$ cat src/rtl/instruction_fetch_queue.sv
// Fetch front end: reads 2-word instructions from blockram into an in-order queue for decode.
// Latency: start -> header PC load -> first entry visible 3 cycles after the start pulse; 1 instr/cycle.
// Backpressure: fetch stalls with PC held while the queue is full; head holds while out_ready is low.
module instruction_fetch_queue #(
  parameter int QUEUE_DEPTH = 4,
  parameter int MEM_WORDS   = 700,
  parameter int PC_OFFSET   = 4
) (
  input  logic        clk,
  input  logic        rst_n,
  input  logic        start,
  input  logic [15:0] process_base,
  input  logic        redirect_valid,
  input  logic [15:0] redirect_pc,
  output logic [15:0] read_address,
  input  logic [15:0] read_value,
  output logic [15:0] read_address2,
  input  logic [15:0] read_value2,
  output logic        out_valid,
  input  logic        out_ready,
  output logic [15:0] out_opcode,
  output logic [15:0] out_operand,
  output logic [15:0] out_pc,
  output logic        busy,
  output logic        halted,
  output logic        fault
);

  localparam int PW = $clog2(QUEUE_DEPTH);
  localparam int CW = PW + 1;

  typedef enum logic [1:0] {IDLE, LOAD_PC, FETCH, HALTED} state_t;

  state_t          state;
  state_t          state_next;
  logic [15:0]     base;
  logic [15:0]     pc;
  logic            fault_q;
  logic [15:0]     q_opcode  [QUEUE_DEPTH];
  logic [15:0]     q_operand [QUEUE_DEPTH];
  logic [15:0]     q_pc      [QUEUE_DEPTH];
  logic [PW-1:0]   wr_ptr;
  logic [PW-1:0]   rd_ptr;
  logic [CW-1:0]   count;

  logic [16:0]     fetch_end;
  logic            range_fault;
  logic            end_marker;
  logic            flush;
  logic            push;
  logic            pop;
  logic            load_pc;
  logic            set_fault;
  logic            take_redirect;

  // 17-bit sum so that a wrap past 0xFFFF is caught as out of range too.
  assign fetch_end   = {1'b0, base} + {1'b0, pc} + 17'd1;
  assign range_fault = (fetch_end >= 17'(MEM_WORDS));
  assign end_marker  = (read_value[15:12] == 4'hF);

  // Next state and per-cycle control; start beats redirect, redirect beats push/pop.
  always_comb begin
    state_next    = state;
    flush         = 1'b0;
    push          = 1'b0;
    load_pc       = 1'b0;
    set_fault     = 1'b0;
    take_redirect = 1'b0;
    if (start) begin
      state_next = LOAD_PC;
      flush      = 1'b1;
    end else if (redirect_valid && (state == FETCH || state == HALTED)) begin
      state_next    = FETCH;
      flush         = 1'b1;
      take_redirect = 1'b1;
    end else begin
      case (state)
        LOAD_PC: begin
          load_pc    = 1'b1;
          state_next = FETCH;
        end
        FETCH: begin
          if (range_fault) begin
            set_fault  = 1'b1;
            state_next = HALTED;
          end else if (end_marker) begin
            state_next = HALTED;
          end else if (count < CW'(QUEUE_DEPTH)) begin
            // Registered count: a pop this cycle does not free a slot until next cycle.
            push = 1'b1;
          end
        end
        default: ;
      endcase
    end
  end

  assign pop = (count != '0) && out_ready && !flush;

  // Memory addresses depend only on registered state, never on inputs.
  always_comb begin
    read_address  = 16'd0;
    read_address2 = 16'd0;
    case (state)
      LOAD_PC: read_address = base + 16'(PC_OFFSET);
      FETCH: begin
        read_address  = base + pc;
        read_address2 = base + pc + 16'd1;
      end
      default: ;
    endcase
  end

  // FSM state register.
  always_ff @(posedge clk) begin
    if (!rst_n) state <= IDLE;
    else        state <= state_next;
  end

  // Base, PC, sticky fault and queue pointers.
  always_ff @(posedge clk) begin
    if (!rst_n) begin
      base    <= 16'd0;
      pc      <= 16'd0;
      fault_q <= 1'b0;
      wr_ptr  <= '0;
      rd_ptr  <= '0;
      count   <= '0;
    end else begin
      if (start) begin
        base    <= process_base;
        fault_q <= 1'b0;
      end
      if (set_fault) fault_q <= 1'b1;
      if (load_pc)            pc <= read_value;
      else if (take_redirect) pc <= redirect_pc;
      else if (push)          pc <= pc + 16'd2;
      if (flush) begin
        wr_ptr <= '0;
        rd_ptr <= '0;
        count  <= '0;
      end else begin
        if (push) wr_ptr <= wr_ptr + 1'b1;
        if (pop)  rd_ptr <= rd_ptr + 1'b1;
        case ({push, pop})
          2'b10:   count <= count + 1'b1;
          2'b01:   count <= count - 1'b1;
          default: ;
        endcase
      end
    end
  end

  // Queue storage; contents are only meaningful under count, so no reset needed.
  always_ff @(posedge clk) begin
    if (push) begin
      q_opcode[wr_ptr]  <= read_value;
      q_operand[wr_ptr] <= read_value2;
      q_pc[wr_ptr]      <= pc;
    end
  end

  assign out_valid   = (count != '0);
  assign out_opcode  = out_valid ? q_opcode[rd_ptr]  : 16'd0;
  assign out_operand = out_valid ? q_operand[rd_ptr] : 16'd0;
  assign out_pc      = out_valid ? q_pc[rd_ptr]      : 16'd0;
  assign busy        = (state == LOAD_PC) || (state == FETCH);
  assign halted      = (state == HALTED);
  assign fault       = fault_q;

endmodule

$ cat config.mk
export PLATFORM = asap7
export DESIGN_NAME = instruction_fetch_queue
export DESIGN_NICKNAME = d
export VERILOG_FILES = /design/src/rtl/instruction_fetch_queue.sv
export SDC_FILE = /design/constraint.sdc
export NUM_CORES = 1
export LEC_CHECK = 0
export ABC_CLOCK_PERIOD_IN_PS = 640
export BUFFER_PORTS_ARGS = -buffer_cell BUFx3_ASAP7_75t_R
export CAP_MARGIN = 20
export CORE_MARGIN = 1
export CORE_UTILIZATION = 30
export CORNER = BC
export DETAILED_ROUTE_END_ITERATION = 12
export PLACE_DENSITY = 0.57
export SLEW_MARGIN = 15
export SYNTH_ARGS = -nofsm -noshare
export SYNTH_HDL_FRONTEND = slang
export SYNTH_SLANG_ARGS = --single-unit
$ cat constraint.sdc
# times in ps, capacitances in fF
create_clock -name clk -period 640 [get_ports clk]
set_input_delay 128 -clock clk [delete_from_list [all_inputs] [get_ports clk]]
set_output_delay 128 -clock clk [all_outputs]
set_load 2 [all_outputs]
* After elaboration in Yosys (flattened, before gate mapping)
Memory sizes are Yosys's and may differ from the RTL's. A register that Yosys moved wholly into a read port is not among the register bits.
Index checks and enable logic that the tools add are counted.
W data, S select, Z words.
** Operators by class
- Bitwise operators :: 1
- Reduce and logical (&&, ||, !) cells :: 16
- Eq/ne operators :: 8
- Multiplexer cells :: 40
- Magnitude comparators :: 2
- Add/subtract/negate cells :: 10
** Operator list (number)
- $mux W16 :: 7
- $pmux W16 S2 :: 1
- $mux W1 :: 21
- $mux W2 :: 9
- $add A16 B16 Y17 :: 1
- $add A17 B1 Y17 const B :: 1
- $ge A17 B10 Y1 const B :: 1
- $add A16 B1 Y16 const B :: 1
- $add A16 B16 Y16 :: 1
- $add A16 B2 Y16 const B :: 1
- $add A16 B3 Y16 const B :: 1
- $reduce_bool A3 Y1 :: 3
- $eq A2 B2 Y1 const B :: 3
- $pmux W3 S2 :: 1
- $ne A5 B5 Y1 const B :: 1
- $add A2 B1 Y2 const B :: 2
- $eq A2 B1 Y1 const B :: 2
- $eq A4 B4 Y1 const B :: 1
- $ne A4 B4 Y1 const B :: 1
- $pmux W2 S2 :: 1
- $reduce_and A2 Y1 :: 2
- $reduce_bool A2 Y1 :: 2
- $reduce_bool A4 Y1 :: 1
- $reduce_or A2 Y1 :: 2
- other kinds (7) :: 10
** Storage, ports and cells
- Word-level logic and storage cells :: 88
- Memories :: 3
- Memory bits (writable) :: 192
- Output and inout bits :: 84
- Flip-flop bits (word level) :: 42
** Memory list
- q_opcode :: words 4, width 16, rd ports 1, clocked after memory_dff 1, wr ports 1, line 39 : logic [15:0] q_opcode [QUEUE_DEPTH];
- q_operand :: words 4, width 16, rd ports 1, clocked after memory_dff 1, wr ports 1, line 40 : logic [15:0] q_operand [QUEUE_DEPTH];
- q_pc :: words 4, width 16, rd ports 1, clocked after memory_dff 1, wr ports 1, line 41 : logic [15:0] q_pc [QUEUE_DEPTH];

* Logic depth before layout (Yosys ltp)
Gate-level depths: netlist of the first run.
- Word-level depth :: 10
- Mapped depth :: 15
- Depth with buffers taken out :: 11

* Worst setup path before layout of the first run
No wires, ideal clock.
- Kind :: register -> output
- From :: register base[2]
- To :: output read_address[15]
- Buffers on the path :: 1
- Arrival :: 278.4 ps
- Stages on the path, launching flop included :: 11
- Path slack :: 233.6 ps
- Cell sequence :: DFFHQNx1 -> BUFx2 -> OR4x1 -> OR2x2 -> OR3x1 -> OR3x1 -> OR2x2 -> OR3x1 -> OR2x2 -> AO221x1 -> OA21x2
** On the way
- Word-level cells in the longest chain between the ends :: 2
- Elaborated cells between the ends (all ways) :: 3
- Classes of those cells :: 2 x add/sub; 1 x mux
** RTL lines
- from (decl) :: line 36 : logic [15:0] base;
- from (signal assigned) :: line 131 : base <= process_base;
- $add A16 B16 Y16 or $add A16 B3 Y16 (tied branches) :: line 107, 105
- $pmux W16 S2 * :: line 104 : case (state)
- to (decl) :: line 15 : output logic [15:0] read_address,
Mark *: on every way between the ends. The rest lies on a longest branch, timed or not.

* Worst setup path after layout of the first run
- From :: register pc[1]
- To :: memory q_pc[3][8]
** On the way
- Word-level cells in the longest chain between the ends :: 9
** RTL lines
- from (decl) :: line 37 : logic [15:0] pc;
- from (signal assigned) :: line 135 : if (load_pc) pc <= read_value;
- from (signal assigned) :: line 136 : else if (take_redirect) pc <= redirect_pc;
- from (signal assigned) :: line 137 : else if (push) pc <= pc + 16'd2;
- $add A16 B16 Y17 :: line 57 : assign fetch_end = {1'b0, base} + {1'b0, pc} + 17'd1;
- $add A17 B1 Y17 :: line 57
- $ge A17 B10 Y1 :: line 58 : assign range_fault = (fetch_end >= 17'(MEM_WORDS));
- $mux W1 :: line 83 : if (range_fault) begin
- $mux W1 :: line 77 : case (state)
- $mux W1 :: line 72 : end else if (redirect_valid && (state == FETCH || state == HALTED)) begin
- $mux W1 :: line 69 : if (start) begin
- $mux W1 :: line 156 : if (push) begin
- $mux W1 (implied by the code) :: line 159 : q_pc[wr_ptr] <= pc;
- to (decl) :: line 41
Every way passes these cells.

==> results of run 1 <==
[cell families after synthesis]
kind of cell | Yosys count | share of synthesized area (%)
AOI/OAI and AO/OA | 477 | 27.7
and+or+nand+nor | 480 | 22.0
DFF | 236 | 35.4
buffers and inverters | 261 | 8.19
adders and majority gates | 11 | 0.817
xor gates and xnor gates | 71 | 5.88
[metrics by stage]
stage	instance area, sq um	total power [W]	utilization (%)	std cells	hold WS, ps
3_5_place_dp	207	0.000773	32.0	1810	38.6
3_3_place_gp	206	0.000772	31.9	1807	38.5
2_1_floorplan	194	0.000742	-	1536	37.4
6_report	213	0.00123	33.0	1836	38.9
5_1_grt	213	0.00126	33.0	1836	40.0
4_1_cts	213	0.00124	33.0	1836	39.2
[cell usage after synthesis, drive strengths merged]
| cell | number |
|---|---|
| OA22 | 4 |
| OA222 | 2 |
| AO32 | 11 |
| AND4 | 3 |
| XOR2 | 21 |
| OA211 | 130 |
| OR5 | 5 |
| AO211 | 3 |
| AOI22 | 1 |
| NOR2 | 22 |
| DFFHQN | 236 |
| OR3 | 27 |
| NOR3 | 2 |
| AND2 | 60 |
| XNOR2 | 50 |
| AO21 | 15 |
| OAI22 | 3 |
| BUF | 129 |
| NAND2 | 294 |
| OAI21 | 11 |
| OA221 | 4 |
| OA21 | 231 |
| MAJ | 9 |
| NAND3 | 3 |
| FA | 2 |
| AOI221 | 2 |
| OR2 | 22 |
| AOI21 | 36 |
| INV | 132 |
| AND5 | 1 |
| AO22 | 5 |
| AOI211 | 2 |
| AO221 | 17 |
| AND3 | 23 |
| OR4 | 18 |
[where the power goes]
group | internal (W) | switching [W] | leakage [nW]
clock | 0.000258 | 0.000218 | 6.15
sequential | 0.000582 | 0.0000226 | 31.6
combinational | 0.0000868 | 0.0000618 | 121
total | 0.000927 | 0.000302 | 158
[registers in the layout (all words and copies together), names as in the netlist, named ones only]
| name | cells |
|---|---|
| rd_ptr | 2 |
| q_operand | 64 |
| base | 16 |
| state | 2 |
| pc | 16 |
| q_opcode | 64 |
| fault | 1 |
| q_pc | 64 |
| wr_ptr | 2 |
| count | 3 |
[layer usage]
metal,track usage [%],vias up
M4,1.99,87
M3,13.6,651
M7,0,-
M5,1.47,0
M2,17.7,7503
M6,0,0
M1,-,5280
[final timing paths]
| check | endpoint | startpoint | cells after the start | slack (ps) |
|---|---|---|---|---|
| worst min-delay path | q_pc[1][13] | q_pc[1][13] | 1 | 39 |
| worst min register to register | q_pc[1][13] | q_pc[1][13] | 1 | 39 |
| worst max register to register | q_pc[3][8] | pc[1] | 12 | 127 |
| worst max-delay path | q_pc[3][8] | pc[1] | 12 | 127 |
[area by class of cell]
cell class	count	share of cell area, %
Clock buffer	21	2.67
Multi-Input combinational cell	1039	51.5
Timing Repair Buffer	167	7.20
Clock inverter	5	0.458
Inverter	132	2.71
Sequential cell	236	32.3
Tap cell	236	3.23
==> flow_summary.ini, run 1 <==
[setup_path]
critPathMaxFanout = 86
worst_ep_arrival_time_ps = 564
path_cells = INVx1 -> FAx1 -> OA211x2 -> OR5x1 -> AO21x1 -> AND3x1 -> OR3x1 -> AO221x1 -> OR4x2 -> BUFx6f -> AND2x2 -> AOI21x1
cp-end-kind = register
cp_slowest_cell = DFFHQNx1
criticalPathCategory = register to register
critPathMaxStageDelay_ps = 53
setup.worst_path.start_class = register
cp.buffers_inverters = 2
cpLargestDelayFamily = simple AND/OR/NAND/NOR gates
crit_required_ps = 691

[synth]
synth_area_leader_cell = DFFHQNx1
seq_area_frac_synth_pct = 35.4
ys_ff_latch = 236
synth_cell_types = 39
synth_nets = 1607
synth_warnings = 1
avgSynthCellArea_sq_um = 0.127
ys_top_cells_by_area = DFFHQNx1, NAND2x1, OA21x2
netlist.area_leader.share_pct = 35.4
synthCells = 1536
synth_area_sq_um = 194

[clock_network]
cts_resized = 0
root_buffer = BUFx8
cts_tree = done
clock_latency_ps = 66
htree_levels = 1
numCtsBuffers = 15
path_clk_slew_ps = 13
postCtsHoldBufs = 0
post-cts-setup-buffers = 0
cts.sinks = 236
cts_buffer_depth = 3

[sta]
hold_viol = 0
drv_slew = 0
tightest_slew_ps = 232
clock_skew_ps = 6.54
rsz0062_at_grt = no
tns_ps = 0
setup_viol = 0
fmax_mhz = 1950
period_needed_ps = 513
fin_ws_ps = 127
relSlewSlack_pct = 27.5
period_share_pct = 80.1

[global_route]
grt_max_degree = 87
grt_pass1_vias = 12000
grt-ovfl-total = 0
grtUsageTotal_pct = 7.12
grt_pass1_wl_um = 6880

[routing]
m4_length_um = 388
wl_m3_um = 2100
wl_per_cell_um = 2.50
drt_wl_total_um = 4600
vias = 13500
drtPass1Iterations = 4
route.detailed.drc = 0
drt_iter0_drc = 315
vias_per_cell = 7.36
routed.top_layer = M5
antenna_left = 0
wl_m2_um = 1980

[floorplan]
die_h_um = 27.5
die_x_um = 27.5
fp.dieArea_sq_um = 754
initial_utilization_pct = 30.1
io_pins = 153
rows = 94
core-area_sq_um = 646

[cells_and_area]
multi_input_area_sq_um = 110
final_cell_mix = NAND2x1, DFFHQNx1, OA21x2
n_antenna_cell = 0
drive_gt1_share_pct = 45.7
n_fill_cell = 3083
layout_commonest_cell = NAND2x1
synthToLayoutAreaGrowth_pct = 9.69
nNetsFinal = 1662
seq_area_sq_um = 68.8

[power_and_ir_drop]
power_density_nw_per_um2 = 5760
p_leak_nw = 158
peakVddDrop_v = 0.00218

[placed_design]
place_ws_ps = 146
place_congestion = 0.587
place_hpwl_um = 3210
portBuffers = 152

[hold_path]
hp-class = register to register

[run_status]
outcome = complete, no violations

[run]
max-cap-violations = 0
No activity file was read; power rests on OpenSTA's default activity.
==> run 2, diff against run 1 <==
- ABC_AREA: not set -> 1
- ABC_CLOCK_PERIOD_IN_PS: 640 -> 420
- PLACE_DENSITY: 0.57 -> 0.59
- clock period: 640 -> 420 ps (I/O delays scaled with it)
==> run 2 against run 1 <==
Compared with the run above:
- utilization is 0.24 points higher
- global-route usage is 0.46 points higher
- critical path type is now register to output pin
- highest routed layer unchanged
- critical path depth stayed put
- sequential share of layout area is 2.3 points lower
- worst setup slack worse by 110 ps
- count of clock-buffer cells in the layout is 1 lower
- die area is 7.4% higher
- via count is 11% higher
- final area is 7.9% higher
- combinational power is 140% higher
- clock skew is 0.92 ps higher
==> flow_summary.ini, run 2 <==
[setup_path]
criticalPathCategory = register to output pin
critPathMaxStageDelay_ps = 45
cpLargestDelayFamily = simple AND/OR/NAND/NOR gates
crit_required_ps = 336
worst_ep_arrival_time_ps = 322
crit_top_cell = NOR2x1
cp_slowest_cell = DFFHQNx2
path_cells = NOR2x1 -> AND2x2 -> NAND2x2 -> NOR2x1 -> AND3x1 -> NAND2x1 -> NOR2x1 -> AND3x4 -> AND2x2 -> AO21x1 -> AO32x1 -> BUFx3
cp-end-kind = output pin
setup.worst_path.start_class = register
cp.buffers_inverters = 1
critPathMaxFanout = 4

[synth]
synth_commonest_cells = AO21x1, DFFHQNx1, INVx1, OAI21x1, NAND2x1
seq_area_frac_synth_pct = 32.8
synthSimpleGateAreaFrac_pct = 16.2
synth_xor_area_share_pct = 4.43
ys_top_cells_by_area = DFFHQNx1, AO21x1, OAI21x1
netlist.area_leader.share_pct = 32.8
synth_comb_area_leader = compound AO/OA/AOI/OAI gates
synth_warnings = 1
synth_area_leader_cell = DFFHQNx1
synth_nets = 1795
synth-adder-area-share_pct = 0.257
synthMostInstantiatedCell = AO21x1
synthArstFlopShare_pct = 0
synth_area_sq_um = 210
synthCells = 1724
synth-compound-area-share_pct = 35.8
synth_cell_types = 35
ys_ff_latch = 236
avgSynthCellArea_sq_um = 0.122
synthFlopType = DFFHQNx1

[routing]
drtPass1Iterations = 4
vias = 15100
wl_m3_um = 2490
route.detailed.drc = 0
drt_wl_total_um = 5170
antenna_left = 0
wl_m2_um = 2090
drt_iter0_drc = 264
wl_per_cell_um = 2.49
vias_per_cell = 7.27
m4_length_um = 484

[cells_and_area]
drive_gt1_share_pct = 24.1
largestRegisters = q_opcode (64), q_operand (64), q_pc (64)
final_cell_mix = AO21x1, DFFHQNx1, INVx1
fin_area_sq_um = 230
layout_commonest_cell = AO21x1
nNetsFinal = 1891
synthToLayoutAreaGrowth_pct = 9.57
n_antenna_cell = 0

[run_status]
outcome = complete, no violations

[global_route]
grt_max_degree = 97
grt_pass1_vias = 13600
grtUsageTotal_pct = 7.57
grt_pass1_wl_um = 7730
grt-ovfl-total = 0

[placed_design]
portBuffers = 152
place_congestion = 0.572
place_hpwl_um = 3800
placed_area_sq_um = 223

[floorplan]
core-area_sq_um = 692
fp.dieArea_sq_um = 810
initial_utilization_pct = 30.4
rows = 97
die_x_um = 28.5
io_pins = 153
die_h_um = 28.5

[sta]
hold_viol = 0
setup_viol = 0
relSlewSlack_pct = 50.5
period_share_pct = 96.7
tightest_slew_ps = 158
tns_ps = 0
clock_skew_ps = 7.46
drv_slew = 0
period_needed_ps = 406
fmax_mhz = 2460

[clock_network]
postCtsHoldBufs = 0
path_clk_slew_ps = 16
cts_buffer_depth = 3
htree_levels = 1
numCtsBuffers = 15
cts.sinks = 236
root_buffer = BUFx8
cts_tree = done
clock_latency_ps = 66

[power_and_ir_drop]
p_leak_nw = 157
peakVddDrop_v = 0.00369
power_density_nw_per_um2 = 8570

[hold_path]
hp-class = input port to register

[run]
max-cap-violations = 0
## run 2: logic make-up after synthesis
kind of cell,Yosys count
buffers and inverters,354
AND/OR/NAND/NOR,343
adder cells (fa/ha/maj),3
flip-flops,236
XOR/XNOR,58
AO/OA/AOI/OAI,730
## run 2: routing by layer
| metal | GRT usage (%) | up-vias | part of all wire [%] |
|---|---|---|---|
| M5 | 0.898 | 0 | 2.0 |
| M7 | 0 | - | 0 |
| M6 | 0 | 0 | 0 |
| M2 | 18.5 | 8263 | 40 |
| M1 | - | 5843 | - |
| M3 | 15.4 | 837 | 48 |
| M4 | 1.88 | 115 | 9.4 |
## run 2: final cells by class
class / instances / area (sq um)
Tap cell: 243 / 7.09
Sequential cell: 236 / 68.9
Clock inverter: 5 / 0.627
Multi-Input combinational cell: 1134 / 119
Clock buffer: 20 / 5.51
Fill cell: 3317 / 461
Inverter: 227 / 9.97
Timing Repair Buffer: 206 / 18.8
## run 2: worst paths after layout
kind	start	slack, ps	end	depth (start not counted)
setup reg to reg	base[0]	26	pc[9]	15
hold / removal	process_base[14]	31	base[14]	2
setup / recovery	base[2]	14	read_address[15]	12
hold reg to reg	q_pc[2][12]	34	q_pc[2][12]	1
## run 2: metrics by stage
stage	hold slack [ps]	instances	utilization, %	power, W	setup WS [ps]
floorplan	32.8	1724	-	0.00123	72.0
global placement	33.5	2041	32.3	0.00128	41.3
detailed placement	33.9	2041	32.3	0.00128	36.2
CTS	27.0	2069	33.2	0.00198	2.30
global route	26.6	2071	33.3	0.00202	-0.487
finish	31.1	2071	33.3	0.00197	13.9
## run 2: where the power goes
part           total [W]  switching [W]  internal, W
Clock           0.000716       0.000336     0.000380
Sequential      0.000904      0.0000231     0.000880
Combinational   0.000354       0.000193     0.000160
## run 2: repair_timing
item                                    4_1_cts  5_1_grt
setup buffers                                 3        2
pin swaps                                     0        1
endpoints found under the setup margin        3        3
resized for setup                             3        4
